This run uses the ASAP7 PDK with modified .lib files. The gates' delay, capacitance and power values were changed, so the results differ from those of the original ASAP7. The other PDK files (.lef, .gds, wire RC) are unchanged.

<file path="config.mk">
export PLATFORM = asap7
export DESIGN_NAME = peak_finder
export DESIGN_NICKNAME = d
export VERILOG_FILES = /design/src/rtl/package_settings.sv /design/src/rtl/peak_finder.sv
export SDC_FILE = /design/constraint.sdc
export NUM_CORES = 1
export LEC_CHECK = 0
export BC_NLDM_LIB_FILES = /design/modified/asap7sc7p5t_AO_RVT_FF_nldm_211120.lib /design/modified/asap7sc7p5t_INVBUF_RVT_FF_nldm_220122.lib /design/modified/asap7sc7p5t_OA_RVT_FF_nldm_211120.lib /design/modified/asap7sc7p5t_SIMPLE_RVT_FF_nldm_211120.lib /design/modified/asap7sc7p5t_SEQ_RVT_FF_nldm_220123.lib
export BUFFER_PORTS_ARGS = -buffer_cell BUFx2_ASAP7_75t_R
export CAP_MARGIN = 20
export CORE_UTILIZATION = 55
export CORNER = BC
export CTS_CLUSTER_SIZE = 14
export DETAILED_ROUTE_END_ITERATION = 8
export HOLD_SLACK_MARGIN = 2.0
export PLACE_DENSITY = 0.76
export SLEW_MARGIN = 10
export SYNTH_ARGS = -nofsm -noshare
export SYNTH_HDL_FRONTEND = slang
export SYNTH_SLANG_ARGS = --single-unit
</file>
<file path="constraint.sdc">
# times in ps, capacitances in fF
create_clock -name clk -period 463 [get_ports clk]
set_input_delay 46.3 -clock clk [delete_from_list [all_inputs] [get_ports clk]]
set_output_delay 46.3 -clock clk [all_outputs]
set_load 2 [all_outputs]
</file>
<file path="src/rtl/package_settings.sv">
// rtl/package_settings.sv - shared widths and types for the filter test design
package package_settings;

  localparam int SIZE_FILTER_DATA = 16;
  localparam int SIZE_TIME        = 16;
  localparam int SIZE_WIDTH       = 8;

  typedef enum logic [2:0] {IDLE, TRACK, DEAD, WAIT_LOW} peak_state_t;

  typedef logic signed [SIZE_FILTER_DATA-1:0] filter_sample_t;

endpackage

</file>
<file path="src/rtl/peak_finder.sv">
// rtl/peak_finder.sv - pulse detector extracting peak amplitude, peak timestamp and width
// One result strobe per pulse; hysteresis, dead time and width saturation guard re-triggering.
module peak_finder
  import package_settings::*;
#(
  parameter int THRESHOLD  = 100,
  parameter int HYSTERESIS = 16,
  parameter int DEAD_TIME  = 4,
  parameter int SIZE_TIME  = package_settings::SIZE_TIME,
  parameter int SIZE_WIDTH = package_settings::SIZE_WIDTH
) (
  input  logic                               clk,
  input  logic                               reset,
  input  logic signed [SIZE_FILTER_DATA-1:0] input_data,
  output logic signed [SIZE_FILTER_DATA-1:0] peak_amp,
  output logic        [SIZE_TIME-1:0]        peak_time,
  output logic        [SIZE_WIDTH-1:0]       pulse_width,
  output logic                               width_sat,
  output logic                               peak_valid,
  output logic                               busy
);

  if (HYSTERESIS < 0 || HYSTERESIS >= THRESHOLD) begin : g_bad_hysteresis
    $error("peak_finder: HYSTERESIS must satisfy 0 <= HYSTERESIS < THRESHOLD");
  end

  localparam filter_sample_t C_THR = filter_sample_t'(THRESHOLD);
  localparam filter_sample_t C_LOW = filter_sample_t'(THRESHOLD - HYSTERESIS);
  localparam int             DW    = (DEAD_TIME > 1) ? $clog2(DEAD_TIME) : 1;
  localparam logic [DW-1:0]  C_DEAD_LOAD = (DEAD_TIME > 0) ? DW'(DEAD_TIME - 1) : '0;

  logic [SIZE_TIME-1:0]  r_ts;
  logic [SIZE_TIME-1:0]  r_ts_x;
  filter_sample_t        r_x;
  peak_state_t           r_state;
  filter_sample_t        r_max;
  logic [SIZE_TIME-1:0]  r_tmax;
  logic [SIZE_WIDTH-1:0] r_width;
  logic [DW-1:0]         r_dead_cnt;
  filter_sample_t        r_peak_amp;
  logic [SIZE_TIME-1:0]  r_peak_time;
  logic [SIZE_WIDTH-1:0] r_pulse_width;
  logic                  r_width_sat;
  logic                  r_peak_valid;
  logic                  w_above;
  logic                  w_below;

  assign w_above = (r_x > C_THR);
  assign w_below = (r_x < C_LOW);

  // Sample and its timestamp travel together so tmax refers to the sample actually judged.
  always_ff @(posedge clk or negedge reset) begin
    if (!reset) begin
      r_ts   <= '0;
      r_ts_x <= '0;
      r_x    <= '0;
    end else begin
      r_ts   <= r_ts + SIZE_TIME'(1);
      r_ts_x <= r_ts;
      r_x    <= input_data;
    end
  end

  always_ff @(posedge clk or negedge reset) begin
    if (!reset) begin
      r_state       <= IDLE;
      r_max         <= '0;
      r_tmax        <= '0;
      r_width       <= '0;
      r_dead_cnt    <= '0;
      r_peak_amp    <= '0;
      r_peak_time   <= '0;
      r_pulse_width <= '0;
      r_width_sat   <= 1'b0;
      r_peak_valid  <= 1'b0;
    end else begin
      r_peak_valid <= 1'b0;
      case (r_state)
        IDLE: begin
          if (w_above) begin
            r_state <= TRACK;
            r_max   <= r_x;
            r_tmax  <= r_ts_x;
            r_width <= SIZE_WIDTH'(1);
          end
        end
        TRACK: begin
          if (w_below) begin
            r_peak_amp    <= r_max;
            r_peak_time   <= r_tmax;
            r_pulse_width <= r_width;
            r_width_sat   <= 1'b0;
            r_peak_valid  <= 1'b1;
            r_dead_cnt    <= C_DEAD_LOAD;
            r_state       <= (DEAD_TIME == 0) ? WAIT_LOW : DEAD;
          end else if (r_width == '1) begin
            // Forced end: skip dead time and wait for the long pulse to actually drop.
            r_peak_amp    <= r_max;
            r_peak_time   <= r_tmax;
            r_pulse_width <= '1;
            r_width_sat   <= 1'b1;
            r_peak_valid  <= 1'b1;
            r_state       <= WAIT_LOW;
          end else begin
            if (r_x > r_max) begin
              r_max  <= r_x;
              r_tmax <= r_ts_x;
            end
            r_width <= r_width + SIZE_WIDTH'(1);
          end
        end
        DEAD: begin
          if (r_dead_cnt == '0) begin
            r_state <= WAIT_LOW;
          end else begin
            r_dead_cnt <= r_dead_cnt - DW'(1);
          end
        end
        WAIT_LOW: begin
          if (w_below) begin
            r_state <= IDLE;
          end
        end
        default: r_state <= IDLE;
      endcase
    end
  end

  assign peak_amp    = r_peak_amp;
  assign peak_time   = r_peak_time;
  assign pulse_width = r_pulse_width;
  assign width_sat   = r_width_sat;
  assign peak_valid  = r_peak_valid;
  assign busy        = (r_state != IDLE);

endmodule

</file>
<file path="asap7_excerpts/config.mk">
# Excerpt of asap7/config.mk
# The design's config.mk overrides what is set with ?=.
export DONT_USE_CELLS          = *x1p*_ASAP7* *xp*_ASAP7*
export DONT_USE_CELLS          += SDF* ICG*
export IO_PLACER_H             ?= M4
export IO_PLACER_V             ?= M5
export MIN_ROUTING_LAYER       ?= M2
export MIN_CLK_ROUTING_LAYER   ?= M4
export MAX_ROUTING_LAYER       ?= M7
</file>
<file path="asap7_excerpts/tech.lef">
# Excerpt of asap7/lef/asap7_tech_1x_201209.lef
LAYER M2
  TYPE ROUTING ;
  DIRECTION HORIZONTAL ;
  WIDTH 0.018 ;
  PITCH 0.045 0.036 ;
END M2
LAYER M3
  TYPE ROUTING ;
  DIRECTION VERTICAL ;
  PITCH 0.036 ;
  WIDTH 0.018 ;
END M3
LAYER M4
  TYPE ROUTING ;
  DIRECTION HORIZONTAL ;
  PITCH 0.048 ;
  WIDTH 0.024 ;
END M4
LAYER M5
  TYPE ROUTING ;
  DIRECTION VERTICAL ;
  PITCH 0.048 ;
  WIDTH 0.024 ;
END M5
LAYER M6
  TYPE ROUTING ;
  DIRECTION HORIZONTAL ;
  PITCH 0.064 ;
  WIDTH 0.032 ;
END M6
LAYER M7
  TYPE ROUTING ;
  DIRECTION VERTICAL ;
  PITCH 0.064 ;
  WIDTH 0.032 ;
  TYPE ROUTING ;
  DIRECTION VERTICAL ;
END M7
# Excerpt of asap7/lef/asap7sc7p5t_28_R_1x_220121a.lef
SITE asap7sc7p5t
  CLASS CORE ;
  SIZE 0.054 BY 0.270 ;
END asap7sc7p5t
</file>
<file path="asap7_excerpts/setRC.tcl">
# Excerpt of asap7/setRC.tcl
# Resistance in kohm and capacitance in fF, per um of wire. Final timing uses extracted values instead.
set_layer_rc -layer M2 -resistance 4.62311E-02 -capacitance 1.84542E-01
set_layer_rc -layer M3 -resistance 3.63251E-02 -capacitance 1.53955E-01
set_layer_rc -layer M4 -resistance 2.03083E-02 -capacitance 1.89434E-01
set_layer_rc -layer M5 -resistance 1.93005E-02 -capacitance 1.71593E-01
set_layer_rc -layer M6 -resistance 1.18619E-02 -capacitance 1.76146E-01
set_layer_rc -layer M7 -resistance 1.25311E-02 -capacitance 1.47030E-01
set_wire_rc -signal -resistance 3.23151E-02 -capacitance 1.73323E-01
set_wire_rc -clock -resistance 5.13971E-02 -capacitance 1.44549E-01
</file>
<file path="asap7_excerpts/modified/cells.lib">
/* Modified .lib (not the original ASAP7 values) */
/* An excerpt, not the whole library; the values are the modified ones that the flow read. It holds,
   for a selection of cell families, the type with the most total area after synthesis of run 1. It
   also covers part of the worst setup path after layout of run 1. Some of that path's arcs have
   their delay table, with only the index points near the path's slews and loads. Further tables are
   examples, with their first few index points only. All files have the units and conditions of the
   first. Other cells, attributes and tables are omitted. */
/* /design/modified/asap7sc7p5t_AO_RVT_FF_nldm_211120.lib (modified) */
library (asap7sc7p5t_AO_RVT_FF_nldm_211120) {
  delay_model : table_lookup;
  capacitive_load_unit (1,ff);
  leakage_power_unit : "1pW";
  time_unit : "1ps";
  voltage_unit : "1V";
  input_threshold_pct_fall : 50;
  input_threshold_pct_rise : 50;
  nom_voltage : 0.77;
  output_threshold_pct_fall : 50;
  output_threshold_pct_rise : 50;
  slew_lower_threshold_pct_fall : 10;
  slew_lower_threshold_pct_rise : 10;
  slew_upper_threshold_pct_fall : 90;
  slew_upper_threshold_pct_rise : 90;
  lu_table_template (delay_template_7x7_x1) {
    variable_1 : input_net_transition;
    variable_2 : total_output_net_capacitance;
  }
  cell (AOI21x1_ASAP7_75t_R) {
    area : 0.11664;
    leakage_power () {
      value : 124.421;
    }
    pin (Y) {
      direction : output;
      function : "(!A1 * !B) + (!A2 * !B)";
      timing () {
        related_pin : "A1";
        timing_sense : negative_unate;
        timing_type : combinational;
        cell_rise (delay_template_7x7_x1) {
          index_1 ("5, 10");
          index_2 ("0.36, 0.72, 1.44");
          values ( \
            "6.80368, 7.98498, 10.2358", \
            "7.87552, 9.18876, 11.4785" \
          );
        }
      }
    }
    pin (A1) {
      direction : input;
      capacitance : 1.11581;
      rise_capacitance : 1.10095;
      fall_capacitance : 1.11581;
    }
    pin (A2) {
      direction : input;
      capacitance : 0.980793;
      rise_capacitance : 0.979956;
      fall_capacitance : 0.980793;
    }
    pin (B) {
      direction : input;
      capacitance : 1.11746;
      rise_capacitance : 1.11746;
      fall_capacitance : 1.11522;
    }
  }
}
/* /design/modified/asap7sc7p5t_INVBUF_RVT_FF_nldm_220122.lib (modified) */
library (asap7sc7p5t_INVBUF_RVT_FF_nldm_211120) {
  lu_table_template (delay_template_7x7_x1) {
    variable_1 : input_net_transition;
    variable_2 : total_output_net_capacitance;
  }
  cell (BUFx2_ASAP7_75t_R) {
    area : 0.0729;
    leakage_power () {
      value : 73.9318;
    }
    pin (Y) {
      direction : output;
      function : "A";
      timing () {
        related_pin : "A";
        timing_sense : positive_unate;
        timing_type : combinational;
        cell_rise (delay_template_7x7_x1) {
          index_1 ("5, 10");
          index_2 ("1.44, 2.88, 5.76");
          values ( \
            "15.1429, 17.872, 22.7113", \
            "16.9625, 19.6846, 24.5269" \
          );
        }
      }
    }
    pin (A) {
      direction : input;
      capacitance : 0.421241;
      rise_capacitance : 0.421241;
      fall_capacitance : 0.420995;
    }
  }
  cell (INVx1_ASAP7_75t_R) {
    area : 0.04374;
    leakage_power () {
      value : 27.0714;
    }
    pin (Y) {
      direction : output;
      function : "!A";
      timing () {
        related_pin : "A";
        timing_sense : negative_unate;
        timing_type : combinational;
        cell_rise (delay_template_7x7_x1) {
          index_1 ("5, 10");
          index_2 ("0.72, 1.44");
          values ( \
            "4.42733, 6.11076", \
            "5.68724, 7.54427" \
          );
        }
      }
    }
    pin (A) {
      direction : input;
      capacitance : 0.69739;
      rise_capacitance : 0.697352;
      fall_capacitance : 0.69739;
    }
  }
}
/* /design/modified/asap7sc7p5t_OA_RVT_FF_nldm_211120.lib (modified) */
library (asap7sc7p5t_OA_RVT_FF_nldm_211120) {
  lu_table_template (delay_template_7x7_x1) {
    variable_1 : input_net_transition;
    variable_2 : total_output_net_capacitance;
  }
  power_lut_template (power_template_7x7_x1) {
    variable_1 : input_transition_time;
    variable_2 : total_output_net_capacitance;
  }
  cell (OA21x2_ASAP7_75t_R) {
    area : 0.10206;
    leakage_power () {
      value : 133.784;
    }
    pin (Y) {
      direction : output;
      function : "(A1 * B) + (A2 * B)";
      timing () {
        related_pin : "A1";
        timing_sense : positive_unate;
        timing_type : combinational;
        cell_rise (delay_template_7x7_x1) {
          index_1 ("5, 10");
          index_2 ("1.44, 2.88, 5.76");
          values ( \
            "23.5123, 27.3166, 33.833", \
            "25.7094, 29.5145, 36.0258" \
          );
        }
      }
      internal_power () {
        related_pin : "B";
        when : "(!A1 * A2)";
        rise_power (power_template_7x7_x1) {
          index_1 ("5, 10");
          index_2 ("1.44, 2.88");
          values ( \
            "0.170247, 0.178126", \
            "0.165621, 0.172977" \
          );
        }
      }
    }
    pin (A1) {
      direction : input;
      capacitance : 0.686376;
      rise_capacitance : 0.677233;
      fall_capacitance : 0.686376;
    }
    pin (A2) {
      direction : input;
      capacitance : 0.719824;
      rise_capacitance : 0.719824;
      fall_capacitance : 0.719747;
    }
    pin (B) {
      direction : input;
      capacitance : 0.706316;
      rise_capacitance : 0.706316;
      fall_capacitance : 0.69847;
    }
  }
}
/* /design/modified/asap7sc7p5t_SIMPLE_RVT_FF_nldm_211120.lib (modified) */
library (asap7sc7p5t_SIMPLE_RVT_FF_nldm_250407) {
  lu_table_template (delay_template_7x7) {
    variable_1 : input_net_transition;
    variable_2 : total_output_net_capacitance;
  }
  power_lut_template (power_template_7x7) {
    variable_1 : input_transition_time;
    variable_2 : total_output_net_capacitance;
  }
  cell (AND2x2_ASAP7_75t_R) {
    area : 0.08748;
    cell_leakage_power : 107.84;
    leakage_power () {
      value : 107.84;
    }
    pin (Y) {
      direction : output;
      function : "(A * B)";
      timing () {
        related_pin : "A";
        timing_sense : positive_unate;
        timing_type : combinational;
        cell_rise (delay_template_7x7) {
          index_1 ("5, 10, 20");
          index_2 ("1.44, 2.88");
          values ( \
            "21.1101, 24.7248", \
            "22.5192, 26.1304", \
            "25.0338, 28.6642" \
          );
        }
      }
    }
    pin (A) {
      direction : input;
      capacitance : 0.492008;
      rise_capacitance : 0.492008;
      fall_capacitance : 0.482185;
    }
    pin (B) {
      direction : input;
      capacitance : 0.502;
      rise_capacitance : 0.501241;
      fall_capacitance : 0.502;
    }
  }
  cell (MAJx2_ASAP7_75t_R) {
    area : 0.13122;
    cell_leakage_power : 111.202;
    leakage_power () {
      value : 111.202;
    }
    pin (Y) {
      direction : output;
      function : "(A * B) + (A * C) + (B * C)";
      timing () {
        related_pin : "A";
        timing_sense : positive_unate;
        timing_type : combinational;
        cell_rise (delay_template_7x7) {
          index_1 ("5, 10");
          index_2 ("1.44, 2.88");
          values ( \
            "25.956, 29.9717", \
            "28.2119, 32.2214" \
          );
        }
      }
    }
    pin (A) {
      direction : input;
      capacitance : 0.719497;
      rise_capacitance : 0.719497;
      fall_capacitance : 0.719163;
    }
    pin (B) {
      direction : input;
      capacitance : 1.36326;
      rise_capacitance : 1.35122;
      fall_capacitance : 1.36326;
    }
    pin (C) {
      direction : input;
      capacitance : 1.174;
      rise_capacitance : 1.17122;
      fall_capacitance : 1.174;
    }
  }
  cell (NAND2x1_ASAP7_75t_R) {
    area : 0.08748;
    cell_leakage_power : 105.153;
    leakage_power () {
      value : 105.153;
    }
    pin (Y) {
      direction : output;
      function : "(!A) + (!B)";
      timing () {
        related_pin : "A";
        timing_sense : negative_unate;
        timing_type : combinational;
        cell_rise (delay_template_7x7) {
          index_1 ("5, 10");
          index_2 ("0.72, 1.44, 2.88");
          values ( \
            "7.13454, 8.97662, 12.5574", \
            "8.64246, 10.4955, 14.1007" \
          );
        }
      }
      internal_power () {
        related_pin : "B";
        rise_power (power_template_7x7) {
          index_1 ("5, 10, 20");
          index_2 ("0.72, 1.44, 2.88");
          values ( \
            "0.150215, 0.164234, 0.177061", \
            "0.137005, 0.149168, 0.163315", \
            "0.132335, 0.139611, 0.149373" \
          );
        }
      }
    }
    pin (A) {
      direction : input;
      capacitance : 0.884764;
      rise_capacitance : 0.884764;
      fall_capacitance : 0.857154;
    }
    pin (B) {
      direction : input;
      capacitance : 0.886051;
      rise_capacitance : 0.884731;
      fall_capacitance : 0.886051;
    }
  }
  cell (NOR2x1_ASAP7_75t_R) {
    area : 0.08748;
    cell_leakage_power : 39.9094;
    leakage_power () {
      value : 39.9094;
    }
    pin (Y) {
      direction : output;
      function : "(!A * !B)";
      timing () {
        related_pin : "A";
        timing_sense : negative_unate;
        timing_type : combinational;
        cell_rise (delay_template_7x7) {
          index_1 ("5, 10");
          index_2 ("0.72, 1.44");
          values ( \
            "7.89409, 10.0919", \
            "9.31204, 11.58" \
          );
        }
      }
    }
    pin (A) {
      direction : input;
      capacitance : 0.806186;
      rise_capacitance : 0.779035;
      fall_capacitance : 0.806186;
    }
    pin (B) {
      direction : input;
      capacitance : 0.817101;
      rise_capacitance : 0.817101;
      fall_capacitance : 0.81565;
    }
  }
  cell (OR3x1_ASAP7_75t_R) {
    area : 0.08748;
    cell_leakage_power : 96.1048;
    leakage_power () {
      value : 96.1048;
    }
    pin (Y) {
      direction : output;
      function : "(A) + (B) + (C)";
    }
    pin (A) {
      direction : input;
      capacitance : 0.601399;
      rise_capacitance : 0.601399;
      fall_capacitance : 0.60027;
    }
    pin (B) {
      direction : input;
      capacitance : 0.564132;
      rise_capacitance : 0.553343;
      fall_capacitance : 0.564132;
    }
    pin (C) {
      direction : input;
      capacitance : 0.594567;
      rise_capacitance : 0.58251;
      fall_capacitance : 0.594567;
    }
  }
  cell (OR3x2_ASAP7_75t_R) {
    area : 0.10206;
    pin (Y) {
      direction : output;
      function : "(A) + (B) + (C)";
      timing () {
        related_pin : "C";
        timing_sense : positive_unate;
        timing_type : combinational;
        cell_fall (delay_template_7x7) {
          index_1 ("10, 20, 40, 80");
          index_2 ("2.88, 5.76, 11.52");
          values ( \
            "45.7524, 53.3899, 66.2412", \
            "48.4989, 56.1477, 68.9835", \
            "53.3865, 61.1441, 74.0549", \
            "61.0022, 68.961, 82.1442" \
          );
        }
      }
    }
    pin (A) {
      direction : input;
      capacitance : 0.602205;
      rise_capacitance : 0.602205;
      fall_capacitance : 0.601253;
    }
    pin (B) {
      direction : input;
      capacitance : 0.564083;
      rise_capacitance : 0.553189;
      fall_capacitance : 0.564083;
    }
    pin (C) {
      direction : input;
      capacitance : 0.591935;
      rise_capacitance : 0.579939;
      fall_capacitance : 0.591935;
    }
  }
  cell (OR5x1_ASAP7_75t_R) {
    area : 0.11664;
    pin (Y) {
      direction : output;
      function : "(A) + (B) + (C) + (D) + (E)";
      timing () {
        related_pin : "B";
        timing_sense : positive_unate;
        timing_type : combinational;
        cell_fall (delay_template_7x7) {
          index_1 ("20, 40, 80");
          index_2 ("1.44, 2.88, 5.76");
          values ( \
            "54.7861, 63.1126, 76.8998", \
            "61.4225, 69.8167, 83.645", \
            "71.6259, 80.2543, 94.3793" \
          );
        }
      }
    }
    pin (A) {
      direction : input;
      capacitance : 0.521953;
      rise_capacitance : 0.521953;
      fall_capacitance : 0.520201;
    }
    pin (B) {
      direction : input;
      capacitance : 0.48068;
      rise_capacitance : 0.470197;
      fall_capacitance : 0.48068;
    }
    pin (C) {
      direction : input;
      capacitance : 0.478836;
      rise_capacitance : 0.467845;
      fall_capacitance : 0.478836;
    }
    pin (D) {
      direction : input;
      capacitance : 0.47921;
      rise_capacitance : 0.467365;
      fall_capacitance : 0.47921;
    }
    pin (E) {
      direction : input;
      capacitance : 0.516717;
      rise_capacitance : 0.504118;
      fall_capacitance : 0.516717;
    }
  }
  cell (TIEHIx1_ASAP7_75t_R) {
    area : 0.04374;
    cell_leakage_power : 0.769713;
    leakage_power () {
      value : 0.769713;
    }
    pin (H) {
      direction : output;
      function : "1";
    }
  }
  cell (XNOR2x2_ASAP7_75t_R) {
    area : 0.16038;
    cell_leakage_power : 115.774;
    leakage_power () {
      value : 115.774;
    }
    pin (Y) {
      direction : output;
      function : "(A * B) + (!A * !B)";
      timing () {
        related_pin : "B";
        timing_sense : non_unate;
        timing_type : combinational;
        cell_rise (delay_template_7x7) {
          index_1 ("20, 40, 80");
          index_2 ("1.44, 2.88, 5.76");
          values ( \
            "26.5767, 29.0452, 33.4815", \
            "30.5026, 32.9736, 37.4122", \
            "36.1719, 38.6557, 43.095" \
          );
        }
      }
    }
    pin (A) {
      direction : input;
      capacitance : 0.974016;
      rise_capacitance : 0.968247;
      fall_capacitance : 0.974016;
    }
    pin (B) {
      direction : input;
      capacitance : 0.912906;
      rise_capacitance : 0.912906;
      fall_capacitance : 0.826395;
    }
  }
}
/* /design/modified/asap7sc7p5t_SEQ_RVT_FF_nldm_220123.lib (modified) */
library (asap7sc7p5t_SEQ_RVT_FF_nldm_220123) {
  lu_table_template (delay_template_7x7) {
    variable_1 : input_net_transition;
    variable_2 : total_output_net_capacitance;
  }
  power_lut_template (passive_power_template_7x1) {
    variable_1 : input_transition_time;
  }
  cell (DFFASRHQNx1_ASAP7_75t_R) {
    area : 0.37908;
    leakage_power () {
      value : 276.473;
    }
    pin (QN) {
      direction : output;
      function : "IQN";
      timing () {
        related_pin : "CLK";
        timing_sense : non_unate;
        timing_type : rising_edge;
        cell_fall (delay_template_7x7) {
          index_1 ("10, 20");
          index_2 ("1.44, 2.88");
          values ( \
            "65.9053, 75.8224", \
            "70.295, 80.2256" \
          );
        }
      }
    }
    pin (CLK) {
      direction : input;
      capacitance : 0.432711;
      rise_capacitance : 0.432711;
      fall_capacitance : 0.432544;
      internal_power () {
        when : "(!D * !RESETN * !SETN * !QN)";
        rise_power (passive_power_template_7x1) {
          index_1 ("5, 10");
          values ( \
            "0.317775, 0.313177" \
          );
        }
      }
    }
    pin (D) {
      direction : input;
      capacitance : 0.536149;
      rise_capacitance : 0.536149;
      fall_capacitance : 0.533639;
    }
    pin (RESETN) {
      direction : input;
      capacitance : 0.690502;
      rise_capacitance : 0.690502;
      fall_capacitance : 0.688261;
    }
    pin (SETN) {
      direction : input;
      capacitance : 1.00144;
      rise_capacitance : 0.999415;
      fall_capacitance : 1.00144;
    }
    ff (IQN,IQNN) {
      clear : "!SETN";
      clocked_on : "CLK";
      next_state : "!D";
      preset : "!RESETN";
    }
  }
}
</file>
Results with the modified .lib:
* Word level (Yosys, flattened, before mapping)
Index checks and enable logic that the tools add are counted.
** Word-level totals
- Register bits after elaboration :: 135
- Input port bits :: 18
- Word-level logic and storage cells :: 77
** Operators by class
- Order comparisons :: 3
- Eq/ne operators :: 13
- Muxes and demuxes :: 34
- Reduce and logical (&&, ||, !) cells :: 11
- $add $sub $neg :: 3
** Operators with widths (number)
- two-way mux 16 bit :: 12
- case mux 16 bit (2 select lines) :: 2
- two-way mux 8 bit :: 5
- adder 16 x 1 -> 16 bit, second input constant :: 1
- > comparator 16 bit :: 1
- > comparator 16 x 8 -> 1 bit, second input constant :: 1
- < comparator 16 x 8 -> 1 bit, second input constant :: 1
- != test 2 bit, second input constant :: 8
- case mux 8 bit (2 select lines) :: 1
- two-way mux 3 bit :: 5
- case mux 3 bit (4 select lines) :: 1
- adder 8 x 1 -> 8 bit, second input constant :: 1
- equality test 8 bit, second input constant :: 1
- AND reduction 4 bit :: 2
- equality test 3 x 2 -> 1 bit, second input constant :: 2
- nonzero test 2 bit :: 3
- two-way mux 1 bit :: 5
- AND reduction 5 bit :: 1
- two-way mux 2 bit :: 2
- case mux 2 bit (2 select lines) :: 1
- equality test 3 x 1 -> 1 bit, second input constant :: 1
- logical NOT 3 bit :: 1
- != test 3 bit, second input constant :: 1
- AND reduction 3 bit :: 1
- other kinds (4) :: 4

* Depth between registers and ports, before layout
Gate-level depths: netlist of run 1.
- Depth after elaboration :: 5
- Depth in mapped cells :: 10

* Worst setup path after synthesis of run 1
Ideal clock, no wire load.
- Path type :: register to register
- From :: register r_ts[0]
- To :: register r_ts[15]
- Clock period less this slack :: 428.5 ps
- Stages on the path, launching flop included :: 8
- Setup time :: 23.1 ps
- Arrival :: 405.4 ps
- Path slack :: 34.5 ps
- Required time :: 439.9 ps
- Path through :: DFFASRHQNx1 OR5x1 OR3x2 OR3x2 OR4x2 OR2x6 OR3x1 XNOR2x2
** On the way
- Longest elaborated chain between the ends :: 1
** Ends and longest elaborated chain
- from (decl) :: RTL line peak_finder.sv:32 : logic [SIZE_TIME-1:0] r_ts;
- from (signal assigned) :: RTL line peak_finder.sv:58 : r_ts <= r_ts + SIZE_TIME'(1);
- adder 16 x 1 -> 16 bit :: RTL line peak_finder.sv:58
No other way between the ends.
A chain may end at the register's enable or synchronous reset.

* Final worst setup path of run 1
- From :: register r_ts[3]
- To :: register r_ts[15]
Same word-level chain as after synthesis.

* Cells and area after synthesis of run 1, for the excerpt's cell types
** Instances and area
- DFFASRHQNx1 :: number 134, total area 50.797 um^2
- OA21x2 :: number 72, total area 7.348 um^2
- NAND2x1 :: number 43, total area 3.762 um^2
- AOI21x1 :: number 32, total area 3.732 um^2
- INVx1 :: number 85, total area 3.718 um^2
- XNOR2x2 :: number 20, total area 3.208 um^2
- BUFx2 :: number 25, total area 1.822 um^2
- AND2x2 :: number 14, total area 1.225 um^2
- OR3x1 :: number 11, total area 0.962 um^2
- NOR2x1 :: number 4, total area 0.350 um^2
- OR3x2 :: number 2, total area 0.204 um^2
- MAJx2 :: number 1, total area 0.131 um^2
- OR5x1 :: number 1, total area 0.117 um^2
- TIEHIx1 :: number 1, total area 0.044 um^2
- types not in the excerpt (18) :: number 75, total area 8.427 um^2
- all cells :: number 520, total area 85.847 um^2

* Cell delays on the worst setup path of the routed design of run 1
With extracted wires. A load is pins plus wire; the timer also models wire resistance, so a delay can differ from the table's value at that load.
** Launch
- Path type :: register to register
- Clock arrival at the launching flip-flop :: 66.1 ps
** Arc by arc
- DFFASRHQNx1 :: arc CLK -> QN, edge in and out rise -> fall, input wire delay 0.0 ps, input slew 12.2 ps, fanout 3, load 2.36 fF, arc delay 73.1 ps, output arrival 139.2 ps
- OR5x1 :: arc B -> Y, edge in and out fall -> fall, input wire delay 0.1 ps, input slew 38.5 ps, fanout 3, load 2.94 fF, arc delay 69.5 ps, output arrival 208.8 ps
- OR3x2 :: arc C -> Y, edge in and out fall -> fall, input wire delay 0.1 ps, input slew 38.3 ps, fanout 4, load 3.73 fF, arc delay 55.0 ps, output arrival 263.9 ps
- OR3x2 :: arc C -> Y, edge in and out fall -> fall, input wire delay 0.6 ps, input slew 27.8 ps, fanout 5, load 4.22 fF, arc delay 53.8 ps, output arrival 318.3 ps
- OR4x2 :: arc D -> Y, edge in and out fall -> fall, input wire delay 0.4 ps, input slew 30.0 ps, fanout 2, load 2.25 fF, arc delay 59.9 ps, output arrival 378.5 ps
- OR2x6 :: arc B -> Y, edge in and out fall -> fall, input wire delay 0.3 ps, input slew 24.1 ps, fanout 3, load 2.85 fF, arc delay 36.7 ps, output arrival 415.5 ps
- OR3x1 :: arc C -> Y, edge in and out fall -> fall, input wire delay 0.2 ps, input slew 13.8 ps, fanout 2, load 1.46 fF, arc delay 38.7 ps, output arrival 454.4 ps
- XNOR2x2 :: arc B -> Y, edge in and out fall -> rise, input wire delay 0.1 ps, input slew 21.3 ps, fanout 1, load 0.65 fF, arc delay 25.5 ps, output arrival 480.0 ps
** End of the path
- Arrival :: 480.1 ps
- Required time :: 507.7 ps
- Path slack :: 27.7 ps

Results with the modified .lib:
==> reports/metrics.yaml, run 1 <==
critical_path:
  start_kind: "flip-flop"
  r2r_start: "r_ts[3]"
  critPathKind: "flip-flop to flip-flop"
  cp.arrival_ps: 480
  reg2regPathDepth: 7
  worstPathMaxFanout: 5
  end_kind: "flip-flop"
  worst_r2r_endpoint: "r_ts[15]"
  r2r_setup_slack_ps: 28
  critPathRequiredTime_ps: 508
synth:
  synth_seq_cells: 134
  synth_top_area_cell: "DFFASRHQNx1"
  yosysWarnings: 1
  yosysMostFrequentCell: "DFFASRHQNx1"
  synthTopCellsByCount: "DFFASRHQNx1 (134), INVx1 (85), OA21x2 (72)"
  synthArstFlopShare: 1.00
  syn_avg_cell_area_um2: 0.165
  ys_types: 32
  yosysSeqAreaShare: 0.592
  netlist.area_leader.share: 0.592
  ys_top_cells_by_area: "DFFASRHQNx1 (59%), OA21x2 (8.6%), NAND2x1 (4.4%)"
  netlist_area_um2: 85.8
  synthCells: 520
  yosys_most_used_dff: "DFFASRHQNx1"
clock_network:
  ctsRootBufferMaster: "BUFx4"
  clk_path_buf_depth: 2
  clkSinkCount: 134
  htreeDepth: 4
  clk_pin_slew_ps: 13
  clock_latency_ps: 67
  cts_buffers: 17
  cts_tree: "done"
  ctsResizeCount: 0
min_path:
  hp-class: "primary input to async pin"
layout:
  area_delta_synth_final_pct: 25.4
  finalNonFillerCells: 874
  multiInputGateArea_um2: 29.5
  drive_gt1_frac: 0.356
  n_antenna_cell: 0
  final_cell_area_um2: 108
  fin_nets: 789
  fillers: 708
  seq_area_um2: 50.8
power:
  powerDensity_mw_per_mm2: 15600
  ir_drop_mv: 4.49
  leakagePower_nw: 59.7
place:
  portBuffers: 60
  place_ws_ps: 32.8
  dp.cells: 791
  place_area_um2: 98.3
  globalplace.congestion: 0.530
  place_hpwl_um: 1020
die:
  die-area_um2: 210
  die_h_um: 14.5
  rows: 45
  io_pins: 61
  core_um2: 151
  start_util: 0.569
  die_w_um: 14.5
routing:
  dr_total_vias: 5594
  dr_wl_m3_um: 777
  route.antenna.remaining_nets: 0
  viasPerCell: 6.40
  drc: 0
  drt-m2-wl_um: 514
  drt_iter0_drc: 169
  avgRoutedWirePerCell_um: 1.69
  dr.pass1.iters: 2
  wl_m4_um: 128
  routed_wl_um: 1480
timing:
  slew-limit-headroom: 0.600
  finalHoldViolations: 0
  finClkSkew_ps: 3.86
  min_period_ps: 435
  max_slew.worst_pin.slew_ps: 128
  rsz0062_at_grt: "false"
  slew_violations: 0
  setup_violations: 0
  max_clock_freq_ghz: 2.30
  fin_crit_sh: 0.940
  tns_ps: 0
  setup_ws_ps: 27.7
  hold_ws_ps: 3.76
global_route:
  grt_overflow: 0
  grt_pass1_vias: 5312
  grt_pass1_wl_um: 2460
  grt_max_degree: 52
  track_usage: 0.0900
status:
  status: "finished, final reports clean"
flow_run:
  max-cap-violations: 0
==> repair_timing <==
action | 4_1_cts | 5_1_grt
hold buffers | 48 | 3
hold endpoints to repair | 54 | 3
setup buffers | 0 | 0
setup endpoints to repair | 0 | 0
==> routing by layer <==
layer,GRT usage,share of wire,up-vias
M1,-,-,2057
M5,0.0344,0.039,0
M2,0.193,0.35,3132
M6,0,0,0
M4,0.0247,0.087,61
M7,0,0,-
M3,0.189,0.53,344
==> registers in the layout (all words and copies together) (netlist names) <==
register	count
peak_amp	16
peak_time	16
peak_valid	1
pulse_width	8
r_dead_cnt	2
r_max	16
r_state	2
r_tmax	16
r_ts	16
r_ts_x	16
r_width	8
r_x	16
width_sat	1
==> area by class of cell <==
| class | instances | share of cell area |
|---|---|---|
| clock buffer | 24 | 0.0465 |
| clock inverter | 8 | 0.00528 |
| inverter | 85 | 0.0345 |
| multi-input combinational | 275 | 0.274 |
| sequential | 134 | 0.472 |
| tap | 90 | 0.0244 |
| tie | 134 | 0.0545 |
| timing repair buffer | 124 | 0.0891 |
==> cell families after synthesis <==
group,share of synthesized area
AOI/OAI and AO/OA,0.196
DFF,0.592
buffers and inverters,0.0645
and+or+nand+nor,0.107
xor gates and xnor gates,0.0392
adders and majority gates,0.00153
other,0.000510
==> per-stage QoR <==
stage	utilization	total power, mW
after CTS	0.712	1.69
after detailed placement	0.652	1.29
after floorplan	-	1.16
after global placement	0.650	1.27
final	0.713	1.68
after global routing	0.713	1.74
==> critical path, stage by stage (launching register included) <==
cell and delay [ps]:
DFFASRHQNx1 73, OR5x1 70, OR3x2 55, OR3x2 54
OR4x2 60, OR2x6 37, OR3x1 39, XNOR2x2 25
==> power by group <==
part / leakage (nW) / internal [mW] / switching, mW
logic: 32.8 / 0.288 / 0.347
clock network: 4.37 / 0.237 / 0.157
registers: 22.6 / 0.552 / 0.0999
total: 59.7 / 1.08 / 0.604
==> cells in the final DEF, fill, tap and decap left out, types with 2 or more instances in the layout <==
master and count:
AND2x2 14, AND3x1 7, AND4x1 6, AO21x1 15, AO22x1 4, AO32x1 3, AOI21x1 32, AOI22x1 8
BUFx10 16, BUFx16f 5, BUFx2 110, BUFx3 11, BUFx4f 3, BUFx6f 2, DFFASRHQNx1 134, INVx1 85
INVx2 3, INVx3 3, INVx4 2, NAND2x1 43, NOR2x1 4, OA211x2 4, OA21x2 72, OAI21x1 12
OR2x2 4, OR3x1 11, OR3x2 2, OR3x4 2, OR4x1 3, TIEHIx1 134, XNOR2x2 20
==> worst max-delay path by stage <==
| stage | start | cells after the start | end |
|---|---|---|---|
| 6_report | r_ts[3] | 7 | r_ts[15] |
| 3_5_place_dp | r_ts[3] | 7 | r_ts[15] |
| 5_1_grt | r_width[1] | 8 | r_max[1] |
| 2_1_floorplan | r_ts[0] | 7 | r_ts[15] |
| 3_3_place_gp | r_ts[2] | 7 | r_ts[15] |
| 4_1_cts | r_ts[3] | 7 | r_ts[15] |
Note: power is estimated with default switching activity, not from simulation.
==> run 2: changes to the inputs <==
- CAP_MARGIN: 20 -> 0
- CTS_CLUSTER_SIZE: 14 -> 30
- RECOVER_POWER: not set -> 100
Results with the modified .lib:
==> run 2 against run 1 <==
Effect of this change:
- flip-flop and latch count unchanged
- first-iteration DRC count shrank 8.3%
- cell count fell by 0.46%
- largest cell class unchanged
==> reports/metrics.yaml, run 2 (synthesized netlist as in run 1, its figures left out) <==
layout:
  fillers: 712
  multiInputGateArea_um2: 29.5
  area_delta_synth_final_pct: 24.6
  fin_util: 0.709
  n_antenna_cell: 0
  seq_area_um2: 50.8
  fin_nets: 786
  drive_gt1_frac: 0.351
  layout_common_cells: "DFFASRHQNx1 (134), TIEHIx1 (134), BUFx2 (116)"
clock_network:
  clock_latency_ps: 66
  clk_pin_slew_ps: 12
  htreeDepth: 4
  ctsResizeCount: 0
  cts_buffers: 17
  cts_tree: "done"
  clkSinkCount: 134
  ctsRootBufferMaster: "BUFx4"
  clk_path_buf_depth: 2
timing:
  finalHoldViolations: 0
  min_period_ps: 441
  rsz0062_at_grt: "false"
  finClkSkew_ps: 3.65
  setup_violations: 0
  fin_crit_sh: 0.952
  tns_ps: 0
  max_slew.worst_pin.slew_ps: 310
  slew-limit-headroom: 0.0307
  max_clock_freq_ghz: 2.27
  slew_violations: 0
routing:
  dr_wl_m3_um: 775
  viasPerCell: 6.40
  wl_m4_um: 147
  routed_wl_um: 1490
  dr_total_vias: 5567
  dr.pass1.iters: 3
  drt-m2-wl_um: 509
  avgRoutedWirePerCell_um: 1.71
  route.antenna.remaining_nets: 0
  drt_iter0_drc: 155
  drc: 0
critical_path:
  crit_chain: "OR5x1 > OR3x2 > OR3x1 > OR4x2 > OR2x6 > OR3x1 > XNOR2x2"
  critPathKind: "flip-flop to flip-flop"
  cpMaxStageDelayCell: "DFFASRHQNx1"
  end_kind: "flip-flop"
  worstPathMaxFanout: 5
  cp.arrival_ps: 484
  start_kind: "flip-flop"
  slowest_delay_ps: 74
  critPathTopFamily: "simple AND/OR/NAND/NOR gates"
  critPathRequiredTime_ps: 506
  path_buf_inv: 0
  cp_common_cell: "OR3x1"
die:
  die_w_um: 14.5
  die_h_um: 14.5
  die-area_um2: 210
  start_util: 0.569
  rows: 45
  core_um2: 151
  io_pins: 61
power:
  powerDensity_mw_per_mm2: 15700
  ir_drop_mv: 4.17
  leakagePower_nw: 59.1
min_path:
  hp-class: "primary input to flip-flop"
place:
  globalplace.congestion: 0.530
  portBuffers: 60
  place_hpwl_um: 1010
global_route:
  grt_pass1_vias: 5346
  grt_pass1_wl_um: 2500
  track_usage: 0.0914
  grt_max_degree: 90
  grt_overflow: 0
flow_run:
  max-cap-violations: 0
status:
  status: "finished, final reports clean"
[run 2: cell count changes in the layout (fill, tap and decap cells not counted), moves of 2 or more]
| cell | before | now |
|---|---|---|
| BUFx3 | 11 | 3 |
| INVx4 | 2 | 0 |
| BUFx4 | 1 | 4 |
| BUFx2 | 110 | 116 |
[run 2: path summary, 6_finish.rpt]
check	start	end	slack [ps]	cells after the start
setup / recovery	r_ts[3]	r_ts[15]	22	7
hold / removal	input_data[9]	r_x[9]	16	4
setup reg to reg	r_ts[3]	r_ts[15]	22	7
hold reg to reg	r_ts[15]	r_ts_x[15]	49	1
max in group asynchronous	reset	r_ts[4]	268	3
min in group asynchronous	reset	pulse_width[3]	28	2
[run 2: timing repair]
item,in CTS,in global routing
hold buffers,45,4
hold endpoints to repair,16,4
setup endpoints to repair,0,0
setup buffers,0,0
[run 2: report_power, final]
part | total, mW | switching (mW) | internal, mW
clock | 0.390 | 0.148 | 0.242
combinational | 0.634 | 0.347 | 0.287
sequential | 0.654 | 0.0999 | 0.554
total | 1.68 | 0.595 | 1.08
[run 2: final cells by class]
cell class                      instances  share of cell area
Sequential cell                       134               0.475
Tap cell                               90              0.0245
Clock inverter                          5             0.00300
Clock buffer                           26              0.0485
Tie cell                              134              0.0548
Multi-Input combinational cell        275               0.275
Inverter                               85              0.0348
Timing Repair Buffer                  121              0.0842
[run 2: worst min-delay path, cell delays in order]
cell and delay (ps):
BUFx2 12, BUFx2 14, BUFx2 14, BUFx2 15
[run 2: per-stage QoR]
step / setup WS [ps] / hold slack, ps / power [mW] / instance area (µm²) / instances
2_1_floorplan: 34.5 / 19.8 / 1.16 / 91.7 / 653
3_3_place_gp: 39.7 / 43.9 / 1.27 / 98.0 / 790
3_5_place_dp: 33.4 / 43.9 / 1.29 / 98.0 / 790
4_1_cts: 27.6 / 2.02 / 1.68 / 107 / 866
5_1_grt: 14.3 / 12.8 / 1.74 / 107 / 870
6_report: 22.2 / 16.5 / 1.68 / 107 / 870
[run 2: metal layers]
metal | vias up | share of wire | track usage
M1 | 2050 | - | -
M2 | 3093 | 0.34 | 0.200
M3 | 367 | 0.52 | 0.189
M4 | 57 | 0.099 | 0.0296
M5 | 0 | 0.036 | 0.0306
M6 | 0 | 0 | 0
M7 | - | 0 | 0
==> run 3: changes to the inputs <==
- SETUP_SLACK_MARGIN: not set -> 30.0
Results with the modified .lib:
==> run 3 against run 2 <==
Effect of this change:
- sequential share of layout area fell by 0.052 points
- routed wire length up 0.61%
- sequential power about the same
- worst setup slack better by 5.9 ps
- cell count is 0.23% higher
- count of clock-buffer cells in the layout unchanged
==> reports/metrics.yaml, run 3 (synthesized netlist as in run 1, its figures left out) <==
power:
  powerDensity_mw_per_mm2: 15700
  ir_drop_mv: 4.16
  leakagePower_nw: 59.1
place:
  portBuffers: 60
  dp.cells: 790
  place_hpwl_um: 1010
  place_area_um2: 98.0
  globalplace.congestion: 0.530
  place_ws_ps: 33.4
die:
  die-area_um2: 210
  io_pins: 61
  start_util: 0.569
  core_um2: 151
  die_h_um: 14.5
  die_w_um: 14.5
  rows: 45
layout:
  finalNonFillerCells: 872
  layout_common_cells: "DFFASRHQNx1 (134), TIEHIx1 (134), BUFx2 (117)"
  area_delta_synth_final_pct: 24.7
  drive_gt1_frac: 0.353
  fin_util: 0.710
  final_cell_area_um2: 107
  n_antenna_cell: 0
  fin_nets: 788
critical_path:
  cp.arrival_ps: 478
  end_kind: "flip-flop"
  critPathRequiredTime_ps: 507
  worstPathMaxFanout: 5
  critPathKind: "flip-flop to flip-flop"
  start_kind: "flip-flop"
min_path:
  hp-class: "primary input to flip-flop"
routing:
  viasPerCell: 6.38
  dr.pass1.iters: 3
  route.antenna.remaining_nets: 0
  drt_iter0_drc: 164
  routed_wl_um: 1500
  dr_total_vias: 5567
  drc: 0
  avgRoutedWirePerCell_um: 1.72
clock_network:
  cts_buffers: 17
  ctsRootBufferMaster: "BUFx4"
  clkSinkCount: 134
  clk_pin_slew_ps: 12
  clock_latency_ps: 66
  clk_path_buf_depth: 2
  cts_tree: "done"
  htreeDepth: 4
global_route:
  grt_pass1_wl_um: 2510
  track_usage: 0.0915
  grt_max_degree: 90
  grt_pass1_vias: 5346
  grt_overflow: 0
timing:
  max_clock_freq_ghz: 2.30
  slew_violations: 0
  setup_ws_ps: 28.2
  max_slew.worst_pin.slew_ps: 311
  min_period_ps: 435
  finalHoldViolations: 0
  rsz0062_at_grt: "false"
  setup_violations: 0
  fin_crit_sh: 0.939
  slew-limit-headroom: 0.0266
  finClkSkew_ps: 3.34
  tns_ps: 0
status:
  status: "finished, final reports clean"
flow_run:
  max-cap-violations: 0
## run 3: changes by cell type in the layout (fill, tap and decap cells not counted), sizes merged
cell	change
BUF	+2
## run 3: metrics by stage
step           power (mW)  hold slack, ps
2_1_floorplan        1.16            19.8
3_3_place_gp         1.27            43.9
3_5_place_dp         1.29            43.9
4_1_cts              1.68            2.02
5_1_grt              1.74            12.8
6_report             1.68            16.5
## run 3: metal layers
metal | track usage | wire length (µm)
M2 | 0.200 | 512
M3 | 0.189 | 781
M4 | 0.0296 | 148
M5 | 0.0306 | 53
M6 | 0 | 0
M7 | 0 | 0
## run 3: path summary, 6_finish.rpt
| path | from | endpoint | slack, ps | cells past startpoint |
|---|---|---|---|---|
| worst max-delay path | r_ts[4] | r_ts[15] | 28 | 7 |
| max in group asynchronous | reset | r_ts[4] | 268 | 3 |
| worst min register to register | r_ts[15] | r_ts_x[15] | 49 | 1 |
| worst min-delay path | input_data[15] | r_x[15] | 17 | 4 |
| min in group asynchronous | reset | pulse_width[3] | 28 | 2 |
| worst max register to register | r_ts[4] | r_ts[15] | 28 | 7 |
## run 3: worst max-delay path, cell delays in order, from the launching register on
cell and delay, ps:
DFFASRHQNx1 74, OR5x1 59, OR3x2 51, OR3x1 55
OR4x2 61, OR2x4 45, OR3x1 41, XNOR2x2 26
## run 3: cell type report
type / instances / area (µm²)
Clock inverter: 5 / 0.321
Timing Repair Buffer: 123 / 9.19
Clock buffer: 26 / 5.19
Inverter: 85 / 3.72
Tap cell: 90 / 2.62
Sequential cell: 134 / 50.8
Fill cell: 710 / 43.8
Tie cell: 134 / 5.86
Multi-Input combinational cell: 275 / 29.4
## run 3: timing repair
action | in CTS | in global routing
pin swaps | 1 | 0
resized for setup | 0 | 3
setup buffers | 1 | 1
hold buffers | 45 | 4
hold endpoints to repair | 16 | 4
endpoints found under the setup margin | 1 | 10
## run 3: power breakdown
part           switching (mW)  internal, mW  leakage [nW]  total, mW
clock                   0.148         0.242          4.34      0.390
sequential             0.0989         0.554          22.6      0.653
combinational           0.349         0.288          32.2      0.638
total                   0.596          1.08          59.1       1.68
